$ cat src/rtl/playback_controller_pkg.sv
// Shared encodings for the tone playback sequencer.
package playback_controller_pkg;

   typedef enum logic [1:0] {
      ST_IDLE  = 2'd0,
      ST_PLAY  = 2'd1,
      ST_PAUSE = 2'd2
   } state_e;

   localparam int TEMPO_BW = 2;

endpackage

$ cat src/rtl/playback_controller_beat_timer.sv
// Reloadable beat down-counter; the period is BEAT_CYCLES shifted right by the tempo code.
module beat_timer
   import playback_controller_pkg::*;
#(
   parameter int unsigned     BW          = 24,
   parameter logic [BW-1:0]   BEAT_CYCLES = 24'd2400000,
   parameter logic [BW-1:0]   GAP_CYCLES  = 24'd120000
) (
   input  logic                clk_i,
   input  logic                rst_n_i,
   input  logic                clear_i,
   input  logic                load_i,
   input  logic                en_i,
   input  logic [TEMPO_BW-1:0] tempo_i,
   output logic                tick_o,
   output logic                in_gap_o
);

   logic [BW-1:0] cnt_q;
   logic [BW-1:0] cnt_d;
   logic [BW-1:0] period;

   // Tempo is only looked at when the counter reloads, so a beat in flight keeps its length.
   assign period   = BEAT_CYCLES >> tempo_i;
   assign tick_o   = en_i & (cnt_q == '0);
   assign in_gap_o = cnt_q < GAP_CYCLES;

   always_comb begin
      cnt_d = cnt_q;
      if (clear_i) begin
         cnt_d = '0;
      end else if (load_i) begin
         cnt_d = period - BW'(1);
      end else if (en_i) begin
         cnt_d = (cnt_q == '0) ? period - BW'(1) : cnt_q - BW'(1);
      end
   end

   always_ff @(posedge clk_i or negedge rst_n_i) begin
      if (!rst_n_i) begin
         cnt_q <= '0;
      end else begin
         cnt_q <= cnt_d;
      end
   end

endmodule

$ cat src/rtl/playback_controller.sv
// Controlled note player: steps the notes ROM index by beats and gates the PWM output with mute_o.
module playback_controller
   import playback_controller_pkg::*;
#(
   parameter int unsigned   BW          = 24,
   parameter logic [BW-1:0] BEAT_CYCLES = 24'd2400000,
   parameter logic [BW-1:0] GAP_CYCLES  = 24'd120000,
   parameter int unsigned   IDX_BW      = 6,
   parameter int unsigned   SEQ_LEN     = 64
) (
   input  logic                clk_i,
   input  logic                rst_n_i,
   input  logic                start_i,
   input  logic                stop_i,
   input  logic                pause_i,
   input  logic                loop_i,
   input  logic [1:0]          tempo_i,
   input  logic [1:0]          lenCode_i,
   input  logic                isRest_i,
   output logic [IDX_BW-1:0]   noteIndex_o,
   output logic                mute_o,
   output logic                playing_o,
   output logic                songEnd_o
);

   localparam logic [IDX_BW-1:0] LAST_IDX = IDX_BW'(SEQ_LEN - 1);

   state_e            state_q, state_d;
   logic [IDX_BW-1:0] idx_q, idx_d;
   logic [1:0]        beat_num_q, beat_num_d;
   logic              song_end_q, song_end_d;
   logic              playing_q, playing_d;

   logic timer_clear;
   logic timer_load;
   logic timer_en;
   logic tick;
   logic in_gap;

   // Counting happens in any active cycle without pause, including the cycle that leaves PAUSE.
   assign timer_en = (state_q != ST_IDLE) & ~pause_i & ~stop_i & ~start_i;

   beat_timer #(
      .BW          (BW),
      .BEAT_CYCLES (BEAT_CYCLES),
      .GAP_CYCLES  (GAP_CYCLES)
   ) u_beat_timer (
      .clk_i    (clk_i),
      .rst_n_i  (rst_n_i),
      .clear_i  (timer_clear),
      .load_i   (timer_load),
      .en_i     (timer_en),
      .tempo_i  (tempo_i),
      .tick_o   (tick),
      .in_gap_o (in_gap)
   );

   always_comb begin
      state_d     = state_q;
      idx_d       = idx_q;
      beat_num_d  = beat_num_q;
      song_end_d  = 1'b0;
      timer_clear = 1'b0;
      timer_load  = 1'b0;
      if (stop_i) begin
         state_d     = ST_IDLE;
         idx_d       = '0;
         beat_num_d  = '0;
         timer_clear = 1'b1;
      end else if (start_i) begin
         state_d    = ST_PLAY;
         idx_d      = '0;
         beat_num_d = '0;
         timer_load = 1'b1;
      end else if (state_q != ST_IDLE) begin
         if (pause_i) begin
            state_d = ST_PAUSE;
         end else begin
            state_d = ST_PLAY;
            if (tick) begin
               if (beat_num_q == lenCode_i) begin
                  beat_num_d = '0;
                  if (idx_q == LAST_IDX) begin
                     song_end_d = 1'b1;
                     idx_d      = '0;
                     if (!loop_i) begin
                        state_d     = ST_IDLE;
                        timer_clear = 1'b1;
                     end
                  end else begin
                     idx_d = idx_q + IDX_BW'(1);
                  end
               end else begin
                  beat_num_d = beat_num_q + 2'd1;
               end
            end
         end
      end
      playing_d = (state_d != ST_IDLE);
   end

   always_ff @(posedge clk_i or negedge rst_n_i) begin
      if (!rst_n_i) begin
         state_q    <= ST_IDLE;
         idx_q      <= '0;
         beat_num_q <= '0;
         song_end_q <= 1'b0;
         playing_q  <= 1'b0;
      end else begin
         state_q    <= state_d;
         idx_q      <= idx_d;
         beat_num_q <= beat_num_d;
         song_end_q <= song_end_d;
         playing_q  <= playing_d;
      end
   end

   // The articulation gap covers the tail of the last beat of each note.
   assign mute_o      = (state_q != ST_PLAY) | isRest_i | ((beat_num_q == lenCode_i) & in_gap);
   assign noteIndex_o = idx_q;
   assign playing_o   = playing_q;
   assign songEnd_o   = song_end_q;

endmodule

$ cat config.mk
export PLATFORM = ihp-sg13g2
export DESIGN_NAME = playback_controller
export DESIGN_NICKNAME = d
export VERILOG_FILES = /design/src/rtl/playback_controller_pkg.sv /design/src/rtl/playback_controller_beat_timer.sv /design/src/rtl/playback_controller.sv
export SDC_FILE = /design/constraint.sdc
export NUM_CORES = 1
export LEC_CHECK = 0
export ABC_AREA = 1
export BUFFER_PORTS_ARGS = -buffer_cell sg13g2_buf_2
export CORE_UTILIZATION = 55
export CTS_CLUSTER_DIAMETER = 30
export CTS_CLUSTER_SIZE = 4
export DETAILED_ROUTE_END_ITERATION = 8
export PLACE_DENSITY = 0.83
export SLEW_MARGIN = 5
export SYNTH_ARGS = -nofsm -noshare
export SYNTH_HDL_FRONTEND = slang
export SYNTH_SLANG_ARGS = --single-unit
$ cat constraint.sdc
create_clock -name clk_i -period 3.96 [get_ports clk_i]
set_clock_uncertainty 0.05 [all_clocks]
set_input_delay 0.396 -clock clk_i [delete_from_list [all_inputs] [get_ports clk_i]]
set_output_delay 0.396 -clock clk_i [all_outputs]
set_load 0.02 [all_outputs]
==> out/metrics.yaml, run 1 <==
clock_tree:
  clock-sinks: 36
  clockBufferDepth: 2
  cts_htree_levels: 3
  cts_setup_buffers: 0
  cts_tree: "done"
  cts_resized: 0
  cts_hold_buffers: 0
  cts_made_buffers: 9
  clock_latency_ps: 220
  clock-root-buffer: "buf_4"
  clk_pin_slew_ps: 40
floorplanning:
  die_h_um: 120
  num_tap_cells: 0
  die_area_mm2: 0.0144
  fp.dieW_um: 120
  core-area_mm2: 0.00703
  rows: 22
  initial_utilization_pct: 56.5
  num_io_pins: 20
synth:
  yosys.area.top_type: "dfrbpq_1"
  synth_cell_types: 27
  synth_area_per_cell_um2: 12.9
  yosysWarnings: 1
  ys_seq_elements: 36
  synth_area_leaders: "dfrbpq_1 (44%), nand2_1 (15%), o21ai_1 (7.1%)"
  synth_area_mm2: 0.00397
  synthFlopType: "dfrbpq_1"
  syn-num-nets: 318
  yosysSeqAreaShare_pct: 44.5
  syn-instance-count: 307
  synth_top_area_share_pct: 44.5
timing:
  slew_viol_final: 0
  finalHoldViolations: 0
  final-setup-viol-count: 0
  fmax_mhz: 471
  worstMarginPinSlew_ps: 339
  drv_fanout: 0
  relSlewSlack_pct: 86.5
  period_minus_slack_ps: 2120
  setup_tns_ps: 0
  fin_crit_sh_pct: 53.6
  rsz0062_at_grt: "no"
pwr:
  powerDensity_mw_per_mm2: 200
  max-vdd-ir-drop_mv: 1.35
  power_leakage_nw: 188
detailed_routing:
  drtIter0Drc: 131
  wl_per_cell_um: 19.8
  drt_first_pass_iters: 4
  vias: 1972
  viasPerCell: 5.67
  routed_wl_mm: 6.88
  antenna_left: 0
  drc: 0
place:
  place_congestion: 0.483
  dp_hpwl_mm: 5.44
  portBuffers: 19
global_route:
  grt_pass1_wl_mm: 11.4
  grtUsageTotal_pct: 7.18
  grt_antenna_before_repair: 0
  grt_max_degree: 9
  grt_overflow_total: 0
  grt_pass1_vias: 1954
final_layout:
  diodes: 0
  fin_util_pct: 61.6
  drive_gt1_share_pct: 10.9
  nets: 357
  area_growth_syn_to_layout_pct: 9.19
  nFillCells: 386
setup_path:
  cp.arrival_ps: 2180
  start_kind: "register"
  crit_slowest_cell: "nand4_1"
  required_ps: 4020
  worst-path-max-fanout: 8
  cp_cell_sequence: "nor2_2 -> nand4_1 -> nor3_2 -> nand2_2 -> nor2b_2 -> nand2_2 -> nor2_2 -> nand3_1 -> nand2_1 -> nor2_2 -> buf_1 -> o21ai_1 -> nand2_1"
  critPathMostFrequentCell: "nor2_2"
  worstSetupEndpointType: "register"
  crit_type: "register to register"
  max_stage_delay_ps: 300
worst_hold_path:
  hold_path_class: "register to register"
flow_run:
  maxCapViolCount: 0
outcome:
  status: "finished clean"
-- synth_stat cells, types with 4 or more instances --
master    number
nand2_1       83
inv_1         42
dfrbpq_1      36
o21ai_1       31
nor2_1        30
nand3_1       21
a21oi_1       15
nand2b_1       8
xnor2_1        7
nor3_1         4
-- kinds of logic (layout without fill, tap and decap cells) --
kind of cell | count (synthesis) | count (layout) | share of synthesized area [%]
xor gates and xnor gates | 10 | 10 | 3.66
DFF | 36 | 36 | 44.5
AOI/OAI and AO/OA | 47 | 47 | 10.8
buffers and inverters | 50 | 91 | 7.87
and+or+nand+nor | 164 | 164 | 33.2
-- per-layer routing --
layer   global-route usage [%]  routed length (µm)
Metal4                       0                 238
Metal2                    19.1                3700
Metal3                    10.7                2940
Metal5                       0                   0
-- registers in the layout, indices dropped and copies added, names as in the netlist --
name	count
beat_num_q	2
noteIndex_o	6
playing_o	1
songEnd_o	1
state_q	2
u_beat_timer.cnt_q	24
-- worst paths after layout --
kind | startpoint | end | slack [ps] | cells after the start
max in group asynchronous | rst_n_i | u_beat_timer.cnt_q[3]$_DFFE_PN0P_ | 3000 | 3
hold reg to reg | u_beat_timer.cnt_q[23]$_DFFE_PN0P_ | u_beat_timer.cnt_q[23]$_DFFE_PN0P_ | 240 | 2
hold / removal | u_beat_timer.cnt_q[23]$_DFFE_PN0P_ | u_beat_timer.cnt_q[23]$_DFFE_PN0P_ | 240 | 2
setup reg to reg | u_beat_timer.cnt_q[0]$_DFFE_PN0P_ | u_beat_timer.cnt_q[12]$_DFFE_PN0P_ | 1840 | 13
setup / recovery | u_beat_timer.cnt_q[0]$_DFFE_PN0P_ | u_beat_timer.cnt_q[12]$_DFFE_PN0P_ | 1840 | 13
min in group asynchronous | rst_n_i | noteIndex_o[5]$_DFFE_PN0P_ | 310 | 1
-- per-stage QoR --
step                      std cells  total power [mW]  hold slack [ps]  setup WS (ps)  cell area, µm²
after floorplan                 307             0.659              199           2270            3970
after global placement          335             0.693              213           2010            4180
final                           348             0.867              237           1840            4330
after CTS                       348             0.871              230           1850            4330
after global routing            348             0.910              247           1530            4330
after detailed placement        335             0.698              216           1850            4180
-- power breakdown --
| part | internal [mW] | switching, mW |
|---|---|---|
| Sequential | 0.534 | 0.0157 |
| Combinational | 0.0536 | 0.0908 |
| Clock | 0.0862 | 0.0863 |
-- placed cells by master, fill, tap and decap left out, drive strengths merged --
master  Yosys  routed
a21oi      15      15
xor2        3       3
nor2b       2       2
nand3      21      21
nor4        1       1
inv        44      48
or2         1       1
xnor2       7       7
nand3b      1       1
dfrbpq     36      36
o21ai      31      31
nor3        5       5
nand2      86      86
nand2b      8       8
buf         6      43
a21o        1       1
nor2       33      33
nand4       3       3
and2        3       3
-- area by class of cell --
type / count / area [µm²] / area share, %
repair buffers: 34 / 281 / 6.49
clock inverters: 4 / 21.8 / 0.503
clock buffers: 9 / 131 / 3.02
multi-input cells: 221 / 1890 / 43.7
inverters: 44 / 243 / 5.61
flip-flops and latches: 36 / 1760 / 40.7
-- worst max-delay path: cells and delay by family (launching register included) --
kind	cells	cell delay, ps
buf+inv	1	170
compound gates	1	70
simple gates	11	1510
flops	1	210
Power figures use the tool's default switching activity.
==> run 2, diff against run 1 <==
--- a/config.mk
+++ b/config.mk
@@ -7,11 +7,11 @@
 export LEC_CHECK = 0
 export ABC_AREA = 1
 export BUFFER_PORTS_ARGS = -buffer_cell sg13g2_buf_2
-export CORE_UTILIZATION = 55
+export CORE_UTILIZATION = 54
 export CTS_CLUSTER_DIAMETER = 30
 export CTS_CLUSTER_SIZE = 4
 export DETAILED_ROUTE_END_ITERATION = 8
-export PLACE_DENSITY = 0.83
+export PLACE_DENSITY = 0.85
 export SLEW_MARGIN = 5
 export SYNTH_ARGS = -nofsm -noshare
 export SYNTH_HDL_FRONTEND = slang
==> constraint.sdc (replaced) <==
create_clock -name clk_i -period 1.7 [get_ports clk_i]
set_clock_uncertainty 0.05 [all_clocks]
set_input_delay 0.17 -clock clk_i [delete_from_list [all_inputs] [get_ports clk_i]]
set_output_delay 0.17 -clock clk_i [all_outputs]
set_load 0.02 [all_outputs]
==> out/metrics.yaml, run 2 (synthesized netlist as in run 1, its figures left out) <==
clock_tree:
  clock-sinks: 36  # unchanged
  cts_htree_levels: 3  # unchanged
  clock_latency_ps: 220  # about the same
  clock-root-buffer: "buf_4"
  clk_pin_slew_ps: 50  # about the same
  cts_tree: "done"
  cts_hold_buffers: 0  # unchanged
  clockBufferDepth: 2  # unchanged
  cts_made_buffers: 9  # unchanged
floorplanning:
  core-area_mm2: 0.00711  # +1.1%
  num_io_pins: 20  # unchanged
  rows: 22  # unchanged
  fp.dieW_um: 121  # +0.65%
  num_tap_cells: 0  # unchanged
  die_h_um: 121  # +0.65%
  initial_utilization_pct: 55.8  # -0.63 points
  die_area_mm2: 0.0146  # +1.3%
place:
  place_area_mm2: 0.00423  # +1.3%
  portBuffers: 19  # unchanged
  place_congestion: 0.483  # +0.17%
  dp_hpwl_mm: 5.45  # +0.14%
setup_path:
  worstSetupEndpointType: "register"
  r2r.worst_path.cells: 13  # unchanged
  required_ps: 1740  # -2280 ps
  worst-path-max-fanout: 8  # unchanged
  start_kind: "register"
  cp.arrival_ps: 1600  # -580 ps
  crit_type: "register to register"
global_route:
  grtUsagemetal2_pct: 17.8  # -1.2 points
  grt_use_metal4_pct: 0  # unchanged
  grt_antenna_before_repair: 0  # unchanged
  grt-busiest-layer: "Metal2"
  grtUsageTotal_pct: 7.16  # -0.020 points
  grt_max_degree: 9  # unchanged
  grt_pass1_wl_mm: 11.5  # +1.1%
  grt_pass1_vias: 2037  # +4.2%
  grt_overflow_total: 0  # unchanged
  metal3_usage_pct: 11.5  # +0.85 points
timing:
  fmax_mhz: 640  # +36%
  relSlewSlack_pct: 89.9  # +3.4 points
  worstMarginPinSlew_ps: 254  # -85.7 ps
  setup_tns_ps: 0  # unchanged
  final-setup-viol-count: 0  # unchanged
  fin_crit_sh_pct: 91.8  # +38 points
  finalHoldViolations: 0  # unchanged
  drv_fanout: 0  # unchanged
  whs_ps: 68.7  # -168 ps
  slew_viol_final: 0  # unchanged
  rsz0062_at_grt: "no"
  period_minus_slack_ps: 1560  # -560 ps
final_layout:
  fin_area_mm2: 0.00442  # +2.1%
  final_cell_mix: "nand2_1 (82), inv_1 (46), dfrbpq_1 (36)"
  nets: 366  # +2.5%
  largest_reg_flops: 24  # unchanged
  diodes: 0  # unchanged
  area_growth_syn_to_layout_pct: 11.4
  regMostFlops: "u_beat_timer.cnt_q"
  fin_util_pct: 62.2  # +0.56 points
  mostFrequentLayoutCell: "nand2_1"
  drive_gt1_share_pct: 12.6  # +1.7 points
detailed_routing:
  drtIter0Drc: 193  # +47%
  wl_per_cell_um: 19.6  # -0.71%
  drc: 0  # unchanged
  drt_first_pass_iters: 4  # unchanged
  antenna_left: 0  # unchanged
  vias: 2092  # +6.1%
  routed_wl_mm: 7.00  # +1.9%
  viasPerCell: 5.86  # +3.4%
worst_hold_path:
  min_path_cells: 3  # +1
  hold_path_class: "input pin to register"
pwr:
  power_leakage_nw: 185  # -1.4%
  powerDensity_mw_per_mm2: 460  # +130%
  max-vdd-ir-drop_mv: 7.70  # +470%
  power_mw: 2.03  # +130%
flow_run:
  maxCapViolCount: 0  # unchanged
outcome:
  status: "finished clean"
[run 2: routing by layer]
| layer | wire (µm) | vias to the layer above |
|---|---|---|
| Metal1 | - | 1095 |
| Metal2 | 3510 | 914 |
| Metal3 | 3050 | 81 |
| Metal4 | 419 | 2 |
| Metal5 | 28 | - |
[run 2: timing repair]
| item | CTS | global route |
|---|---|---|
| setup buffers | 0 | 2 |
| endpoints found under the setup margin | 0 | 25 |
| resized for setup | 0 | 7 |
[run 2: report_power, final]
| part | internal (mW) | switching (mW) | total [mW] |
|---|---|---|---|
| logic | 0.134 | 0.219 | 0.353 |
| clock network | 0.201 | 0.200 | 0.401 |
| registers | 1.24 | 0.0364 | 1.28 |
[run 2: path summary, 6_finish.rpt]
check                                                         from                            endpoint  slack [ps]
worst max-delay path             u_beat_timer.cnt_q[0]$_DFFE_PN0P_   u_beat_timer.cnt_q[8]$_DFFE_PN0P_         140
worst min-delay path                                       pause_i                state_q[1]$_DFF_PN0_          70
worst max register to register   u_beat_timer.cnt_q[0]$_DFFE_PN0P_   u_beat_timer.cnt_q[8]$_DFFE_PN0P_         140
worst min register to register  u_beat_timer.cnt_q[23]$_DFFE_PN0P_  u_beat_timer.cnt_q[23]$_DFFE_PN0P_         230
max in group asynchronous                                  rst_n_i  u_beat_timer.cnt_q[16]$_DFFE_PN0P_        1010
min in group asynchronous                                  rst_n_i          noteIndex_o[4]$_DFFE_PN0P_         150
[run 2: final cells by class]
| class | count | area (µm²) |
|---|---|---|
| inverters | 44 | 243 |
| fillers | 397 | 2690 |
| repair buffers | 43 | 359 |
| clock buffers | 9 | 131 |
| flip-flops and latches | 36 | 1760 |
| clock inverters | 4 | 21.8 |
| multi-input cells | 221 | 1900 |
[run 2: critical path: stages, from the launching register on]
cell and delay, ps:
dfrbpq_1 210, nor2_2 80, nand4_1 150, nor3_2 120, nand2_2 90, nor2b_2 70
nand2_2 70, buf_1 110, nand2_2 60, buf_4 140, nand2b_1 110, o21ai_1 60
nand2_1 70, o21ai_1 50
[run 2: through the flow]
stage	instances	setup slack [ps]
after floorplan	307	14.2
after global placement	342	157
after detailed placement	342	95.6
after CTS	355	73.5
after global routing	357	3.11
final	357	139
==> run 3, diff against run 2 <==
--- a/config.mk
+++ b/config.mk
@@ -6,7 +6,7 @@
 export NUM_CORES = 1
 export LEC_CHECK = 0
 export ABC_AREA = 1
-export BUFFER_PORTS_ARGS = -buffer_cell sg13g2_buf_2
+export BUFFER_PORTS_ARGS = -buffer_cell sg13g2_buf_1
 export CORE_UTILIZATION = 54
 export CTS_CLUSTER_DIAMETER = 30
 export CTS_CLUSTER_SIZE = 4
==> out/metrics.yaml, run 3 (synthesized netlist as in run 1, its figures left out) <==
outcome:
  status: "finished clean"
timing:
  fin_crit_sh_pct: 93.3  # +1.5 points
  whs_ps: 63.2  # -5.47 ps
  slew_viol_final: 0  # unchanged
  setup_tns_ps: 0  # unchanged
  worstMarginPinSlew_ps: 227  # -26.4 ps
  relSlewSlack_pct: 90.9  # +1.1 points
  final-setup-viol-count: 0  # unchanged
  finalHoldViolations: 0  # unchanged
  drv_fanout: 0  # unchanged
  fmax_mhz: 630  # -1.6%
  period_minus_slack_ps: 1590  # +25.4 ps
final_layout:
  diodes: 0  # unchanged
  nets: 373  # +1.9%
  register_area_mm2: 0.00177  # +0.21%
  fin_util_pct: 62.6  # +0.41 points
  area_growth_syn_to_layout_pct: 12.2
  largest_reg_flops: 24  # unchanged
  instances_no_fill: 364  # +2.0%
  drive_gt1_share_pct: 8.79  # -3.8 points
  multi_input_area_mm2: 0.00189  # -0.38%
  nFillCells: 392  # -1.3%
  final_cell_mix: "nand2_1 (83), inv_1 (43), buf_1 (43)"
  fin_area_mm2: 0.00445  # +0.66%
  regMostFlops: "u_beat_timer.cnt_q"
  mostFrequentLayoutCell: "nand2_1"
detailed_routing:
  drt_first_pass_iters: 5  # +1
  drc: 0  # unchanged
  viasPerCell: 5.64  # -3.8%
  antenna_left: 0  # unchanged
  wl_metal2_mm: 3.60  # +2.6%
  routed_wl_mm: 6.90  # -1.4%
  wl_metal3_mm: 3.00  # -1.5%
  vias: 2053  # -1.9%
  route.metal4.wl_um: 304  # -27%
  drtIter0Drc: 115  # -40%
  wl_per_cell_um: 19.0  # -3.3%
flow_run:
  maxCapViolCount: 0  # unchanged
setup_path:
  start_kind: "register"
  crit_type: "register to register"
  worst-path-max-fanout: 8  # unchanged
  worstSetupEndpointType: "register"
  cp.arrival_ps: 1630  # +30 ps
  required_ps: 1740  # about the same
clock_tree:
  cts_tree: "done"
  cts_htree_levels: 3  # unchanged
  cts_hold_buffers: 0  # unchanged
  cts_made_buffers: 9  # unchanged
  clock_latency_ps: 220  # about the same
  clockBufferDepth: 2  # unchanged
  clk_pin_slew_ps: 40  # about the same
  clock-root-buffer: "buf_4"
  clock-sinks: 36  # unchanged
place:
  dp.cells: 342  # unchanged
  portBuffers: 19  # unchanged
  place_area_mm2: 0.00420  # -0.77%
  dp_hpwl_mm: 5.33  # -2.1%
  place_congestion: 0.476  # -1.5%
global_route:
  grt_antenna_before_repair: 0  # unchanged
  grt_pass1_wl_mm: 11.6  # +0.19%
  grt_max_degree: 9  # unchanged
  grt_pass1_vias: 2074  # +1.8%
  grt_overflow_total: 0  # unchanged
  grtUsageTotal_pct: 7.08  # -0.078 points
pwr:
  max-vdd-ir-drop_mv: 3.14  # -59%
  powerDensity_mw_per_mm2: 457  # -0.65%
  power_leakage_nw: 183  # -1.2%
floorplanning:
  rows: 22  # unchanged
  num_tap_cells: 0  # unchanged
  die_area_mm2: 0.0146  # unchanged
  initial_utilization_pct: 55.8  # unchanged
  die_h_um: 121  # unchanged
  core-area_mm2: 0.00711  # unchanged
  fp.dieW_um: 121  # unchanged
  num_io_pins: 20  # unchanged
worst_hold_path:
  hold_path_class: "input pin to register"
[run 3: worst max-delay path, cell delays in order, from the launching register on]
cell	delay [ps]
dfrbpq_2	190
nor2_2	60
nand4_1	100
buf_2	110
nor3_2	90
nand2_2	70
nor2b_2	70
nand2_2	110
nor2_2	110
nor2_1	70
inv_1	50
nand2_1	120
buf_2	140
o21ai_1	100
[run 3: metrics by stage]
stage / setup WS, ps / total power, mW
3_3_place_gp: 75.9 / 1.62
6_report: 113 / 2.03
5_1_grt: -24.0 / 2.14
4_1_cts: 12.2 / 2.03
2_1_floorplan: 14.2 / 1.54
3_5_place_dp: 31.8 / 1.63
[run 3: per-layer routing]
layer,vias up,global-route usage [%],share of wire [%]
Metal4,0,0,4.4
Metal3,50,11.1,43
Metal2,894,18.0,52
Metal5,-,0,0
Metal1,1109,-,-
[run 3: power by group]
part | internal [mW] | total (mW) | switching (mW)
sequential | 1.25 | 1.28 | 0.0376
clock | 0.201 | 0.398 | 0.197
combinational | 0.136 | 0.353 | 0.217
[run 3: area by class of cell]
type                       count  area share, %
multi-input combinational    221           42.6
clock inverter                 4          0.489
timing repair buffer          50           8.69
clock buffer                   9           2.94
sequential                    36           39.7
inverter                      44           5.59
[run 3: worst paths after layout]
path                                                    start                                  to  slack, ps  cells past startpoint
min in group asynchronous                             rst_n_i                 playing_o$_DFF_PN0_        150                      1
max in group asynchronous                             rst_n_i   u_beat_timer.cnt_q[9]$_DFFE_PN0P_        990                      3
hold reg to reg            u_beat_timer.cnt_q[23]$_DFFE_PN0P_  u_beat_timer.cnt_q[23]$_DFFE_PN0P_        220                      2
hold / removal                                        pause_i                state_q[1]$_DFF_PN0_         60                      3
setup / recovery            u_beat_timer.cnt_q[0]$_DFFE_PN0P_          noteIndex_o[2]$_DFFE_PN0P_        110                     13
setup reg to reg            u_beat_timer.cnt_q[0]$_DFFE_PN0P_          noteIndex_o[2]$_DFFE_PN0P_        110                     13
[run 3: timing repair]
action,4_1_cts,5_1_grt
resized for setup,0,12
setup buffers,0,9
endpoints found under the setup margin,0,27
